$ cat src/rtl/board_io_pkg.sv
// board_io_pkg
//   Shared constants for the board I/O controller: bus data width,
//   register word addresses and a width-legality helper used at
//   elaboration time by board_io_ctrl.
package board_io_pkg;

   localparam int BUS_DW = 32;
   localparam int ADDR_W = 4;

   localparam logic [ADDR_W-1:0] ADDR_PB_STATE  = 4'h0;
   localparam logic [ADDR_W-1:0] ADDR_SW_STATE  = 4'h1;
   localparam logic [ADDR_W-1:0] ADDR_PB_EDGE   = 4'h2;
   localparam logic [ADDR_W-1:0] ADDR_IRQ_EN    = 4'h3;
   localparam logic [ADDR_W-1:0] ADDR_LED       = 4'h4;
   localparam logic [ADDR_W-1:0] ADDR_LED_BLINK = 4'h5;

   // A vector width is legal when it fits in one bus word.
   function automatic bit width_ok(input int w);
      return (w >= 1) && (w <= BUS_DW);
   endfunction

endpackage

$ cat src/rtl/board_io_debounce.sv
// board_io_debounce
//   Synchroniser plus per-bit debounce counters for a vector of slow,
//   asynchronous board inputs.
// Ports:
//   clk_i    system clock
//   rst_i    synchronous active-high reset (clears sync flops, counters, state)
//   din_i    raw asynchronous inputs
//   state_o  debounced state, changes SYNC_STAGES+DEBOUNCE_CYCLES cycles after
//            a stable input change
module board_io_debounce
   import board_io_pkg::*;
#(
   parameter int WIDTH           = 1,
   parameter int SYNC_STAGES     = 2,
   parameter int DEBOUNCE_CYCLES = 1
) (
   input  logic             clk_i,
   input  logic             rst_i,
   input  logic [WIDTH-1:0] din_i,
   output logic [WIDTH-1:0] state_o
);

   localparam int CNT_W = $clog2(DEBOUNCE_CYCLES + 1);
   // The flip happens on the edge where the count would reach
   // DEBOUNCE_CYCLES, i.e. while the register still holds DEBOUNCE_CYCLES-1.
   localparam logic [CNT_W-1:0] CNT_LAST = CNT_W'(DEBOUNCE_CYCLES - 1);

   logic [WIDTH-1:0] sync_q [SYNC_STAGES];
   logic [CNT_W-1:0] cnt_q  [WIDTH];
   logic [CNT_W-1:0] cnt_d  [WIDTH];
   logic [WIDTH-1:0] state_q, state_d;
   logic [WIDTH-1:0] synced;

   assign synced = sync_q[SYNC_STAGES-1];

   always_comb begin
      state_d = state_q;
      for (int b = 0; b < WIDTH; b++) begin
         cnt_d[b] = cnt_q[b];
         if (synced[b] == state_q[b]) begin
            cnt_d[b] = '0;
         end else if (cnt_q[b] == CNT_LAST) begin
            state_d[b] = synced[b];
            cnt_d[b]   = '0;
         end else begin
            cnt_d[b] = cnt_q[b] + 1'b1;
         end
      end
   end

   always_ff @(posedge clk_i) begin
      if (rst_i) begin
         for (int s = 0; s < SYNC_STAGES; s++) sync_q[s] <= '0;
         for (int b = 0; b < WIDTH; b++) cnt_q[b] <= '0;
         state_q <= '0;
      end else begin
         sync_q[0] <= din_i;
         for (int s = 1; s < SYNC_STAGES; s++) sync_q[s] <= sync_q[s-1];
         for (int b = 0; b < WIDTH; b++) cnt_q[b] <= cnt_d[b];
         state_q <= state_d;
      end
   end

   assign state_o = state_q;

endmodule

$ cat src/rtl/board_io_ctrl.sv
// board_io_ctrl
//   Board I/O controller: debounced push-buttons and switches, sticky
//   push-button rising-edge bits with interrupt, LED register with optional
//   per-LED blink, all behind a single-outstanding register bus.
//   Optional feature macro: BOARD_IO_BLINK_EN (blink prescaler + LED_BLINK).
// Ports:
//   clk_i, rst_i         clock, synchronous active-high reset
//   pll_locked_i         PLL lock (async); block held in reset while low
//   pb_i, sw_i           raw push-buttons (1 = pressed) and switches
//   led_o                registered LED drive
//   req_*                bus request: valid/ready/we/addr/wdata
//   rsp_valid_o/rdata_o  one-cycle response, rdata 0 for writes
//   irq_o                registered level interrupt |(PB_EDGE & IRQ_EN)
//
// Bus handshake: a request transfers on a rising edge where req_valid_i and
// req_ready_o are both 1; req_ready_o is 1 whenever out of reset, so every
// request transfers in one cycle. Exactly one cycle later rsp_valid_o pulses
// for one cycle with rsp_rdata_o valid. Writes update registers on the
// transferring edge.
module board_io_ctrl
   import board_io_pkg::*;
#(
   parameter int NUM_PB          = 4,
   parameter int NUM_SW          = 8,
   parameter int NUM_LED         = 8,
   parameter int SYNC_STAGES     = 2,
   parameter int DEBOUNCE_CYCLES = 250000,
   parameter int BLINK_CYCLES    = 12500000
) (
   input  logic               clk_i,
   input  logic               rst_i,
   input  logic               pll_locked_i,
   input  logic [NUM_PB-1:0]  pb_i,
   input  logic [NUM_SW-1:0]  sw_i,
   output logic [NUM_LED-1:0] led_o,
   input  logic               req_valid_i,
   output logic               req_ready_o,
   input  logic               req_we_i,
   input  logic [ADDR_W-1:0]  req_addr_i,
   input  logic [BUS_DW-1:0]  req_wdata_i,
   output logic               rsp_valid_o,
   output logic [BUS_DW-1:0]  rsp_rdata_o,
   output logic               irq_o
);

   if (!width_ok(NUM_PB) || !width_ok(NUM_SW) || !width_ok(NUM_LED)) begin : g_bad_width
      $error("board_io_ctrl: NUM_PB, NUM_SW and NUM_LED must be in 1..32");
   end
   if (SYNC_STAGES < 2 || DEBOUNCE_CYCLES < 1 || BLINK_CYCLES < 1) begin : g_bad_param
      $error("board_io_ctrl: SYNC_STAGES >= 2, DEBOUNCE_CYCLES >= 1, BLINK_CYCLES >= 1");
   end

   // Lock is synchronised here; loss of lock behaves exactly like rst_i.
   logic [SYNC_STAGES-1:0] lock_sync_q;
   logic                   int_rst;

   always_ff @(posedge clk_i) begin
      if (rst_i) lock_sync_q <= '0;
      else       lock_sync_q <= {lock_sync_q[SYNC_STAGES-2:0], pll_locked_i};
   end

   assign int_rst = rst_i | ~lock_sync_q[SYNC_STAGES-1];

   logic [NUM_PB-1:0] pb_db;
   logic [NUM_SW-1:0] sw_db;

   board_io_debounce #(.WIDTH(NUM_PB), .SYNC_STAGES(SYNC_STAGES), .DEBOUNCE_CYCLES(DEBOUNCE_CYCLES))
      u_pb_db (.clk_i(clk_i), .rst_i(int_rst), .din_i(pb_i), .state_o(pb_db));

   board_io_debounce #(.WIDTH(NUM_SW), .SYNC_STAGES(SYNC_STAGES), .DEBOUNCE_CYCLES(DEBOUNCE_CYCLES))
      u_sw_db (.clk_i(clk_i), .rst_i(int_rst), .din_i(sw_i), .state_o(sw_db));

   logic [NUM_PB-1:0]  pb_prev_q, pb_edge_q, pb_edge_d, irq_en_q, irq_en_d;
   logic [NUM_LED-1:0] led_q, led_d, led_out_q, led_drive;
   logic               ready_q, rsp_valid_q, irq_q;
   logic [BUS_DW-1:0]  rsp_rdata_q, rdata_d;
   logic               req_fire, wr_en;
   logic               unused_wdata;

   assign req_fire = req_valid_i & ready_q;
   assign wr_en    = req_fire & req_we_i;
   // Field widths are at most 32, so upper write-data bits may be dropped.
   assign unused_wdata = ^req_wdata_i;

`ifdef BOARD_IO_BLINK_EN
   localparam int BLINK_W = $clog2(BLINK_CYCLES + 1);
   localparam logic [BLINK_W-1:0] BLINK_LAST = BLINK_W'(BLINK_CYCLES - 1);

   logic [BLINK_W-1:0] blink_cnt_q;
   logic               phase_q;
   logic [NUM_LED-1:0] led_blink_q;

   always_ff @(posedge clk_i) begin
      if (int_rst) begin
         blink_cnt_q <= '0;
         phase_q     <= 1'b0;
         led_blink_q <= '0;
      end else begin
         if (blink_cnt_q == BLINK_LAST) begin
            blink_cnt_q <= '0;
            phase_q     <= ~phase_q;
         end else begin
            blink_cnt_q <= blink_cnt_q + 1'b1;
         end
         if (wr_en && req_addr_i == ADDR_LED_BLINK) led_blink_q <= req_wdata_i[NUM_LED-1:0];
      end
   end

   // A blinking LED is only lit during the high half of the phase.
   assign led_drive = led_q & (~led_blink_q | {NUM_LED{phase_q}});
`else
   assign led_drive = led_q;
`endif

   always_comb begin
      // A W1C clear and a fresh rising edge on the same bit: the edge wins.
      pb_edge_d = pb_edge_q | (pb_db & ~pb_prev_q);
      if (wr_en && req_addr_i == ADDR_PB_EDGE)
         pb_edge_d = (pb_edge_q & ~req_wdata_i[NUM_PB-1:0]) | (pb_db & ~pb_prev_q);

      irq_en_d = irq_en_q;
      if (wr_en && req_addr_i == ADDR_IRQ_EN) irq_en_d = req_wdata_i[NUM_PB-1:0];

      led_d = led_q;
      if (wr_en && req_addr_i == ADDR_LED) led_d = req_wdata_i[NUM_LED-1:0];

      rdata_d = '0;
      if (req_fire && !req_we_i) begin
         case (req_addr_i)
            ADDR_PB_STATE:  rdata_d[NUM_PB-1:0]  = pb_db;
            ADDR_SW_STATE:  rdata_d[NUM_SW-1:0]  = sw_db;
            ADDR_PB_EDGE:   rdata_d[NUM_PB-1:0]  = pb_edge_q;
            ADDR_IRQ_EN:    rdata_d[NUM_PB-1:0]  = irq_en_q;
            ADDR_LED:       rdata_d[NUM_LED-1:0] = led_q;
`ifdef BOARD_IO_BLINK_EN
            ADDR_LED_BLINK: rdata_d[NUM_LED-1:0] = led_blink_q;
`endif
            default:        rdata_d = '0;
         endcase
      end
   end

   always_ff @(posedge clk_i) begin
      if (int_rst) begin
         pb_prev_q   <= '0;
         pb_edge_q   <= '0;
         irq_en_q    <= '0;
         led_q       <= '0;
         led_out_q   <= '0;
         irq_q       <= 1'b0;
         ready_q     <= 1'b0;
         rsp_valid_q <= 1'b0;
         rsp_rdata_q <= '0;
      end else begin
         pb_prev_q   <= pb_db;
         pb_edge_q   <= pb_edge_d;
         irq_en_q    <= irq_en_d;
         led_q       <= led_d;
         led_out_q   <= led_drive;
         irq_q       <= |(pb_edge_q & irq_en_q);
         ready_q     <= 1'b1;
         rsp_valid_q <= req_fire;
         rsp_rdata_q <= rdata_d;
      end
   end

   assign led_o       = led_out_q;
   assign req_ready_o = ready_q;
   assign rsp_valid_o = rsp_valid_q;
   assign rsp_rdata_o = rsp_rdata_q;
   assign irq_o       = irq_q;

endmodule
$ cat config.mk
export PLATFORM = asap7
export DESIGN_NAME = board_io_ctrl
export DESIGN_NICKNAME = d
export VERILOG_FILES = /design/src/rtl/board_io_pkg.sv /design/src/rtl/board_io_debounce.sv /design/src/rtl/board_io_ctrl.sv
export SDC_FILE = /design/constraint.sdc
export NUM_CORES = 1
export LEC_CHECK = 0
export BUFFER_PORTS_ARGS = -buffer_cell BUFx2_ASAP7_75t_R
export CAP_MARGIN = 20
export CORE_ASPECT_RATIO = 1.4
export CORE_UTILIZATION = 45
export CORNER = TC
export CTS_BUF_LIST = BUFx16f_ASAP7_75t_R
export DETAILED_ROUTE_END_ITERATION = 10
export GPL_TIMING_DRIVEN = 0
export PLACE_DENSITY = 0.72
export SLEW_MARGIN = 0
export SYNTH_ARGS = -nofsm -noshare
export SYNTH_HDL_FRONTEND = slang
export SYNTH_SLANG_ARGS = --single-unit
$ cat constraint.sdc
# times in ps, capacitances in fF
create_clock -name clk_i -period 250 [get_ports clk_i]
set_input_delay 50 -clock clk_i [delete_from_list [all_inputs] [get_ports clk_i]]
set_output_delay 50 -clock clk_i [all_outputs]
set_load 2 [all_outputs]
==> impl_metrics.toml, run 1 <==
[timing]
fmax_mhz = 3963
post-route-period-util = 1.009
period_needed_ps = 252.3
clock_skew_ps = 7.948
finalMaxSlewViolations = 0
hold_violations = 0
tightest_slew_ps = 75.77
finalSetupViolations = 6
layout_setup_ws_ps = -2.314
relSlewSlack = 0.7632
rsz0062_at_grt = "yes"

[floorplan]
placeableCoreArea_sq_um = 435.2
fp-row-count = 91
ios = 96
die_w_um = 19.77
initial_core_util = 0.4572
die-area_sq_um = 531.4
die_y_um = 26.88

[drt]
num_vias = 13904
drc = 0
dr_wl_m4_um = 316
drt_wl_total_um = 3737
vias_per_cell = 7.134
first_iter_violations = 335
wl_m3_um = 1982
drtAntennaViolNets = 0
drt-m2-wl_um = 1384
wl_per_cell_um = 1.917
firstDrtPassIters = 4
top_layer = "M7"

[setup_path]
worst_r2r_endpoint = "u_pb_db.cnt_q[1][11]$_SDFF_PP0_"
reg2regPathDepth = 5
crit_end = "u_pb_db.cnt_q[1][11]$_SDFF_PP0_"
r2r_start = "u_pb_db.cnt_q[1][6]$_SDFF_PP0_"
cp-end-kind = "flop"
arrival_ps = 309
critPathLaunchType = "flop"
path_max_fanout = 4
required_ps = 306
critical_path_class = "reg2reg"
cp-startpoint = "u_pb_db.cnt_q[1][6]$_SDFF_PP0_"
reg2reg_slack_ps = -2

[clock_network]
numClockSinks = 293
cts_tree = "done"
clock-root-buffer = "BUFx16f"
clk_pin_slew_worst_paths_ps = 22
htree_levels = 1
clockBufferDepth = 3
clk_latency_ps = 73
cts_buffers = 17

[cells_and_area]
syn_to_final_growth_pct = 18.38
antennaDiodeCount = 0
final_util = 0.5412
layout.nets = 1810
fin_area_sq_um = 235.5
instances_no_fill = 1949
drive_gt1_frac = 0.3588

[power_and_ir_drop]
power_mw = 2.440
cellPowerDensity_nw_per_um2 = 10360
pwr-share-clk = 0.413
p_leak_nw = 244.5
switchingPower_mw = 0.5166
swShare = 0.2117
pwr-share-seq = 0.570
p_int_mw = 1.923
p_comb_frac = 0.017
ir_worst_vdd_v = 0.006451

[grt]
grt_pass1_vias = 12930
track_usage = 0.08163
grt_max_degree = 26
grt_pass1_wl_um = 5948
grt_overflow = 0

[worst_hold_path]
min_from = "pb_i[0]"
hold_path.class = "in2reg"

[synthesis]
ys_seq_elements = 293
synth_area_sq_um = 199.0
syn_inst = 1468
synth_warnings = 1
ys_seq_area_frac = 0.4294
synth.distinct_cells = 37
postSynthAreaPerCell_sq_um = 0.1355

[place]
place_congestion = 0.5587
dp_hpwl_um = 2523
port_buffers = 46
place_inst = 1719
post_dp_cell_area_sq_um = 209.0

[run_status]
violations = "setup timing"
status = "finished, violations left"

[run]
timing.max_cap.violations = 0
[cell usage after synthesis]
cell type | n | share of area
DFFHQNx1 | 293 | 0.43
INVx1 | 144 | 0.032
AND3x1 | 113 | 0.050
OR3x1 | 90 | 0.040
AND4x1 | 83 | 0.043
OR4x1 | 82 | 0.042
OAI21x1 | 81 | 0.047
BUFx2 | 73 | 0.027
NAND2x1 | 72 | 0.032
AND2x2 | 66 | 0.029
NOR2x1 | 49 | 0.022
XOR2x2 | 47 | 0.038
OR2x2 | 42 | 0.018
AO21x1 | 38 | 0.017
OR5x1 | 30 | 0.018
OA211x2 | 28 | 0.016
NOR3x1 | 20 | 0.016
AND5x1 | 19 | 0.011
XNOR2x2 | 18 | 0.015
AO31x2 | 17 | 0.020
BUFx3 | 16 | 0.0070
OA21x2 | 7 | 0.0036
OA31x2 | 6 | 0.0066
AND4x2 | 4 | 0.0023
AO32x1 | 4 | 0.0023
AOI211x1 | 4 | 0.0035
NAND3x1 | 4 | 0.0032
OA22x2 | 4 | 0.0029
AND3x2 | 3 | 0.0015
BUFx6f | 3 | 0.0022
AO22x1 | 2 | 0.0013
AO222x2 | 1 | 0.00088
AOI21x1 | 1 | 0.00059
INVx2 | 1 | 0.00029
OR2x4 | 1 | 0.00059
OR4x2 | 1 | 0.00059
TIELOx1 | 1 | 0.00022
[logic make-up after synthesis]
kind of cell,count (synthesis),share of synthesized area
simple gates,679,0.3277
buf+inv,237,0.06793
xor+xnor,65,0.05240
flops,293,0.4294
compound gates,193,0.1223
other cells,1,0.0002198
[what timing repair did]
| action | CTS | global route |
|---|---|---|
| cloned | 1 | 0 |
| setup buffers | 105 | 86 |
| hold buffers | 13 | 0 |
| setup endpoints to repair | 179 | 147 |
| hold endpoints to repair | 13 | 0 |
| gates resized for setup | 49 | 25 |
| pin swaps | 35 | 59 |
[registers in the layout, summed over array words and instances (netlist names)]
register and cells:
irq_en_q 4, irq_o 1, u_pb_db.cnt_q 72, u_sw_db.sync_q 16
pb_prev_q 4, rsp_rdata_o 8, u_sw_db.state_o 8, u_pb_db.sync_q 8
u_pb_db.state_o 4, req_ready_o 1, led_o 8, u_sw_db.cnt_q 144
led_drive 8, pb_edge_q 4, lock_sync_q 2, rsp_valid_o 1
[final cells by class]
cell class / instances / area (sq um)
Tap cell: 182 / 5.307
Fill cell: 2046 / 199.7
Clock buffer: 18 / 5.774
Tie cell: 24 / 1.050
Sequential cell: 293 / 85.54
Inverter: 145 / 6.386
Clock inverter: 11 / 0.7873
Timing Repair Buffer: 250 / 21.30
Buffer: 88 / 8.238
Multi-Input combinational cell: 937 / 101.1
Timing Repair inverter: 1 / 0.07290
[power by group through the flow]
stage	combinational, mW	sequential [mW]	clock, mW
2_1_floorplan	0.0239	1.44	0
3_3_place_gp	0.0371	1.44	0
3_5_place_dp	0.0371	1.44	0
4_1_cts	0.0415	1.39	1.02
5_1_grt	0.0445	1.39	1.06
6_report	0.0422	1.39	1.01
[critical path, stage by stage, from the launching register on]
cell and delay [ps]:
DFFHQNx1 67, OR4x1 49, OR4x1 51, BUFx6f 24, OAI21x1 12, AND4x1 32
[stage by stage]
stage / hold WS [ps] / setup WS [ps] / TNS [ps]
final: 5.256 / -2.314 / -5.914
after floorplan: 45.50 / -23.27 / -138.7
after CTS: 1.092 / -10.78 / -33.02
after global routing: 1.126 / -7.007 / -46.00
after global placement: 49.34 / -59.79 / -5706
after detailed placement: 49.22 / -59.98 / -5822
[worst min path at each step]
stage                                             to  depth (start not counted)
floorplan                  lock_sync_q[1]$_SDFF_PP0_                          1
global route         u_sw_db.sync_q[0][5]$_SDFF_PP0_                          2
detailed placement         lock_sync_q[1]$_SDFF_PP0_                          1
global placement    u_sw_db.sync_q[0][10]$_SDFF_PP0_                          1
CTS                  u_sw_db.sync_q[0][5]$_SDFF_PP0_                          2
finish               u_pb_db.sync_q[0][0]$_SDFF_PP0_                          2
[cell usage in the layout (no fill, tap or decap), drive strengths merged, types with 20 or more instances in the layout]
cell type	count
AND2	66
AND3	116
AND4	87
AO21	38
BUF	356
DFFHQN	293
INV	157
NAND2	72
NOR2	49
NOR3	20
OA211	28
OAI21	81
OR2	43
OR3	90
OR4	83
OR5	30
TIELO	24
XOR2	47
[routing by layer]
metal | vias up | track usage
M6 | 2 | 0
M2 | 7536 | 0.1790
M1 | 5707 | -
M5 | 2 | 0.01263
M3 | 604 | 0.1810
M4 | 53 | 0.02081
M7 | - | 0
Power figures use the tool's default switching activity.
==> inputs of run 2 (changes only) <==
Settings changed: CTS_CLUSTER_DIAMETER set to 20, GPL_TIMING_DRIVEN 0 to unset, PLACE_DENSITY 0.72 to 0.73, SYNTH_HIERARCHICAL set to 1, SYNTH_MINIMUM_KEEP_SIZE set to 0.
==> impl_metrics.toml, run 2 <==
[clock_network]
cts_buffers = 17
clk_pin_slew_worst_paths_ps = 17
clk_latency_ps = 71
htree_levels = 1
clockBufferDepth = 3
numClockSinks = 293
clock-root-buffer = "BUFx16f"
cts_tree = "done"

[floorplan]
die_y_um = 26.55
ios = 96
placeableCoreArea_sq_um = 425.2
die-area_sq_um = 518.6
die_w_um = 19.53
fp-row-count = 90
initial_core_util = 0.4556

[cells_and_area]
nFillCells = 2038
drive_gt1_frac = 0.3721
largest_register_ffs = 144
antennaDiodeCount = 0
layout.nets = 1728
syn_to_final_growth_pct = 17.85
top_regs = "u_sw_db/cnt_q: 144 flops, u_pb_db/cnt_q: 72 flops, u_sw_db/sync_q: 16 flops"
final_cell_mix = "DFFHQNx1 (293), BUFx3 (234), AND3x1 (140), INVx1 (111), NAND2x1 (106)"
final_common_cell = "DFFHQNx1"
top_register = "u_sw_db/cnt_q"

[synthesis]
async_flop_share = 0
postSynthAreaPerCell_sq_um = 0.1383
synth.largest_area_cell = "DFFHQNx1"
ys.flop_type = "DFFHQNx1"
yosys.area_share.simple = 0.3263
ys_seq_area_frac = 0.4411
synth-xor-area-share = 0.04305
netlist.area_leader.share = 0.4411
ys_top_cells_by_count = "DFFHQNx1 (293), AND3x1 (140), INVx1 (111)"
synthTopCellsByArea = "DFFHQNx1 (44%), AND3x1 (6.3%), NAND2x1 (4.8%)"
synth.distinct_cells = 41
synth_adder_area_share = 0
synth_warnings = 34
synth-compound-area-share = 0.1297
synth_comb_area_leader = "simple AND/OR/NAND/NOR gates"
ys_seq_elements = 293
synth.most_common_cell = "DFFHQNx1"
synth_area_sq_um = 193.7
syn_inst = 1401

[grt]
grt_overflow = 0
grt_pass1_wl_um = 5365
track_usage = 0.07404
grt_max_degree = 32
grt_pass1_vias = 12421

[drt]
drtAntennaViolNets = 0
first_iter_violations = 247
drt_wl_total_um = 3284
wl_m3_um = 1715
firstDrtPassIters = 4
num_vias = 12778
drt-m2-wl_um = 1318
wl_per_cell_um = 1.761
drc = 0
dr_wl_m4_um = 196
vias_per_cell = 6.851

[timing]
layout_setup_ws_ps = -11.03
fmax_mhz = 3831
finalMaxSlewViolations = 0
hold_violations = 0
tns_ps = -156.0
finalSetupViolations = 23
whs_ps = 4.979
rsz0062_at_grt = "yes"
post-route-period-util = 1.044
tightest_slew_ps = 87.23
relSlewSlack = 0.7274
clock_skew_ps = 7.512
period_needed_ps = 261.0

[run_status]
status = "finished, violations left"
violations = "setup timing"

[place]
port_buffers = 47
place_congestion = 0.5499
dp_hpwl_um = 2401

[worst_hold_path]
min_from = "rst_i"
hold_path.class = "in2reg"

[setup_path]
critPathLaunchType = "flop"
cp-end-kind = "flop"
path_max_fanout = 7
arrival_ps = 327
required_ps = 316
critical_path_class = "reg2reg"
cp-startpoint = "u_sw_db/cnt_q[0][43]$_SDFF_PP0_"
r2r_start = "u_sw_db/cnt_q[0][43]$_SDFF_PP0_"
reg2reg_slack_ps = -11

[run]
timing.max_cap.violations = 0

[power_and_ir_drop]
ir_worst_vdd_v = 0.005432
p_leak_nw = 234.0
cellPowerDensity_nw_per_um2 = 10830
power_mw = 2.472
[run 2: through the flow]
stage               cell area (sq um)  setup WS, ps  cells    util
floorplan                       195.9        -41.61   1424       -
global placement                216.7        -23.38   1793  0.5097
detailed placement              216.7        -25.42   1793  0.5097
CTS                             225.5        -10.11   1842  0.5305
global route                    228.3        -15.10   1865  0.5370
finish                          228.3        -11.03   1865  0.5370
[run 2: area by class of cell]
class                           count  area, sq um  share of cell area
Clock inverter                     10       0.8602            0.003768
Timing Repair Buffer              303        26.16              0.1146
Inverter                          114        5.088             0.02229
Tap cell                          180        5.249             0.02299
Sequential cell                   293        85.44              0.3742
Tie cell                           24        1.050            0.004598
Multi-Input combinational cell    922        98.36              0.4308
Clock buffer                       19        6.094             0.02670
[run 2: path summary, 6_finish.rpt]
| kind | end | cells after the start |
|---|---|---|
| max | u_sw_db/cnt_q[0][47]$_SDFF_PP0_ | 5 |
| min | lock_sync_q[1]$_SDFF_PP0_ | 3 |
| max reg2reg | u_sw_db/cnt_q[0][47]$_SDFF_PP0_ | 5 |
| min reg2reg | u_pb_db/sync_q[0][7]$_SDFF_PP0_ | 1 |
[run 2: logic make-up after synthesis]
| logic type | Yosys count |
|---|---|
| buf+inv | 192 |
| flops | 293 |
| xor+xnor | 52 |
| other cells | 1 |
| compound gates | 193 |
| simple gates | 670 |
[run 2: layer usage]
layer / share of wire / vias to the layer above / global-route usage
M1: - / 5405 / -
M2: 0.40 / 6937 / 0.1644
M3: 0.52 / 396 / 0.1639
M4: 0.060 / 40 / 0.01671
M5: 0.016 / 0 / 0.01124
M6: 0 / 0 / 0
M7: 0 / - / 0
[run 2: critical path: stages (launching register included)]
cell	delay, ps
DFFHQNx1	55
OR5x1	54
OR5x1	53
OA211x2	47
BUFx6f	26
AND2x4	20
[run 2: repair_timing]
action | 4_1_cts | 5_1_grt
hold endpoints to repair | 13 | 0
pin swaps | 15 | 32
resized for setup | 6 | 3
cloned | 1 | 7
hold buffers | 13 | 0
setup buffers | 6 | 17
endpoints found under the setup margin | 36 | 76
[run 2: power by group]
group	internal [mW]	switching, mW	leakage (nW)	total [mW]
combinational	0.0153	0.0218	159	0.0372
clock	0.544	0.500	10.7	1.04
sequential	1.39	0.000753	64.1	1.39
total	1.95	0.522	234	2.47
==> inputs of run 3 (changes only) <==
Settings changed: SKIP_CTS_REPAIR_TIMING set to 1.
==> impl_metrics.toml, run 3 (synthesis gave the netlist of run 2 again) <==
[drt]
wl_m3_um = 1729
vias_per_cell = 6.864
dr_wl_m4_um = 202
drt_wl_total_um = 3314
num_vias = 12801
firstDrtPassIters = 4
first_iter_violations = 256
wl_per_cell_um = 1.777
drc = 0
drt-m2-wl_um = 1329
drtAntennaViolNets = 0

[cells_and_area]
final_util = 0.5378
drive_gt1_frac = 0.3721
top_register = "u_sw_db/cnt_q"
largest_register_ffs = 144
syn_to_final_growth_pct = 18.03
final_cell_mix = "DFFHQNx1 (293), BUFx3 (232), AND3x1 (140), INVx1 (111), NAND2x1 (106)"
antennaDiodeCount = 0
area.sequential_sq_um = 85.44
layout.nets = 1728
nFillCells = 2044
final_common_cell = "DFFHQNx1"
top_regs = "u_sw_db/cnt_q: 144 flops, u_pb_db/cnt_q: 72 flops, u_sw_db/sync_q: 16 flops"
multi_input_area_sq_um = 98.58
instances_no_fill = 1865

[run_status]
status = "finished, violations left"
violations = "setup timing"

[timing]
finalMaxSlewViolations = 0
rsz0062_at_grt = "yes"
hold_violations = 0
layout_setup_ws_ps = -13.09
whs_ps = 1.597
tns_ps = -151.6
period_needed_ps = 263.1
tightest_slew_ps = 86.09
finalSetupViolations = 32
post-route-period-util = 1.052
relSlewSlack = 0.7310
fmax_mhz = 3801
clock_skew_ps = 7.467

[floorplan]
placeableCoreArea_sq_um = 425.2
ios = 96
die_w_um = 19.53
die-area_sq_um = 518.6
initial_core_util = 0.4556
fp-row-count = 90
die_y_um = 26.55

[setup_path]
reg2regPathDepth = 4
crit_end = "u_pb_db/cnt_q[1][14]$_SDFF_PP0_"
cp-end-kind = "flop"
reg2reg_slack_ps = -13
cp-startpoint = "u_pb_db/cnt_q[1][2]$_SDFF_PP0_"
worst_r2r_endpoint = "u_pb_db/cnt_q[1][14]$_SDFF_PP0_"
path_max_fanout = 8
critPathLaunchType = "flop"
critical_path_class = "reg2reg"
required_ps = 306
arrival_ps = 319
r2r_start = "u_pb_db/cnt_q[1][2]$_SDFF_PP0_"

[power_and_ir_drop]
p_leak_nw = 234.8
p_int_mw = 1.949
p_comb_frac = 0.015
switchingPower_mw = 0.5216
pwr-share-clk = 0.422
cellPowerDensity_nw_per_um2 = 10810
pwr-share-seq = 0.563
swShare = 0.2111
ir_worst_vdd_v = 0.005440

[place]
dp_hpwl_um = 2401
place_inst = 1793
place_ws_ps = -25.42
place_congestion = 0.5499
port_buffers = 47

[run]
timing.max_cap.violations = 0

[grt]
grt_pass1_wl_um = 5310
grt_pass1_vias = 12275
track_usage = 0.07325
grt_overflow = 0
grt_max_degree = 32

[clock_network]
clk_pin_slew_worst_paths_ps = 18
clockBufferDepth = 3
cts_buffers = 17
clk_latency_ps = 71
cts_tree = "done"
htree_levels = 1
clock-root-buffer = "BUFx16f"
numClockSinks = 293

[worst_hold_path]
hold_path.class = "in2reg"
## run 3: changes by cell type in the layout (fill, tap and decap cells not counted), sizes merged
cell and change:
OA31 +1, BUF -1
## run 3: power groups by stage
stage / Clock, mW / Combinational, mW / Sequential (mW)
detailed placement: 0 / 0.0333 / 1.44
finish: 1.04 / 0.0367 / 1.39
CTS: 1.06 / 0.0335 / 1.39
global route: 1.09 / 0.0385 / 1.39
floorplan: 0 / 0.0271 / 1.44
global placement: 0 / 0.0332 / 1.44
## run 3: worst min-delay path by stage
stage                                    startpoint                               to  slack [ps]  depth (start not counted)
floorplan                                     rst_i        lock_sync_q[1]$_SDFF_PP0_          45                          1
global placement          lock_sync_q[0]$_SDFF_PP0_        lock_sync_q[1]$_SDFF_PP0_          48                          1
detailed placement  u_pb_db/sync_q[0][3]$_SDFF_PP0_  u_pb_db/sync_q[0][7]$_SDFF_PP0_          48                          1
CTS                                         pb_i[0]  u_pb_db/sync_q[0][0]$_SDFF_PP0_          -7                          2
global route                                sw_i[3]  u_sw_db/sync_q[0][3]$_SDFF_PP0_         0.8                          2
finish                                      sw_i[3]  u_sw_db/sync_q[0][3]$_SDFF_PP0_           2                          2
## run 3: cell type report
| cell class | count | share of cell area |
|---|---|---|
| clock buffers | 19 | 0.02666 |
| clock inverters | 10 | 0.003763 |
| inverters | 114 | 0.02226 |
| multi-input cells | 923 | 0.4312 |
| flip-flops and latches | 293 | 0.3737 |
| well taps | 180 | 0.02296 |
| tie cells | 24 | 0.004592 |
| repair buffers | 302 | 0.1149 |
## run 3: critical path, stage by stage (launching register included)
cell and delay, ps:
DFFHQNx1 55, OR5x2 69, OR4x2 65, XOR2x2 39
AND2x2 19
## run 3: routing by layer
layer,global-route usage,vias to the layer above,share of wire
M7,0,-,0
M6,0,0,0
M5,0.01116,0,0.016
M4,0.01709,43,0.061
M3,0.1618,405,0.52
M2,0.1625,6945,0.40
M1,-,5408,-
## run 3: per-stage QoR
step           power, mW  cell area, sq um
2_1_floorplan      1.467             195.9
3_3_place_gp       1.473             216.7
3_5_place_dp       1.473             216.7
4_1_cts            2.485             223.6
5_1_grt            2.519             228.6
6_report           2.471             228.6
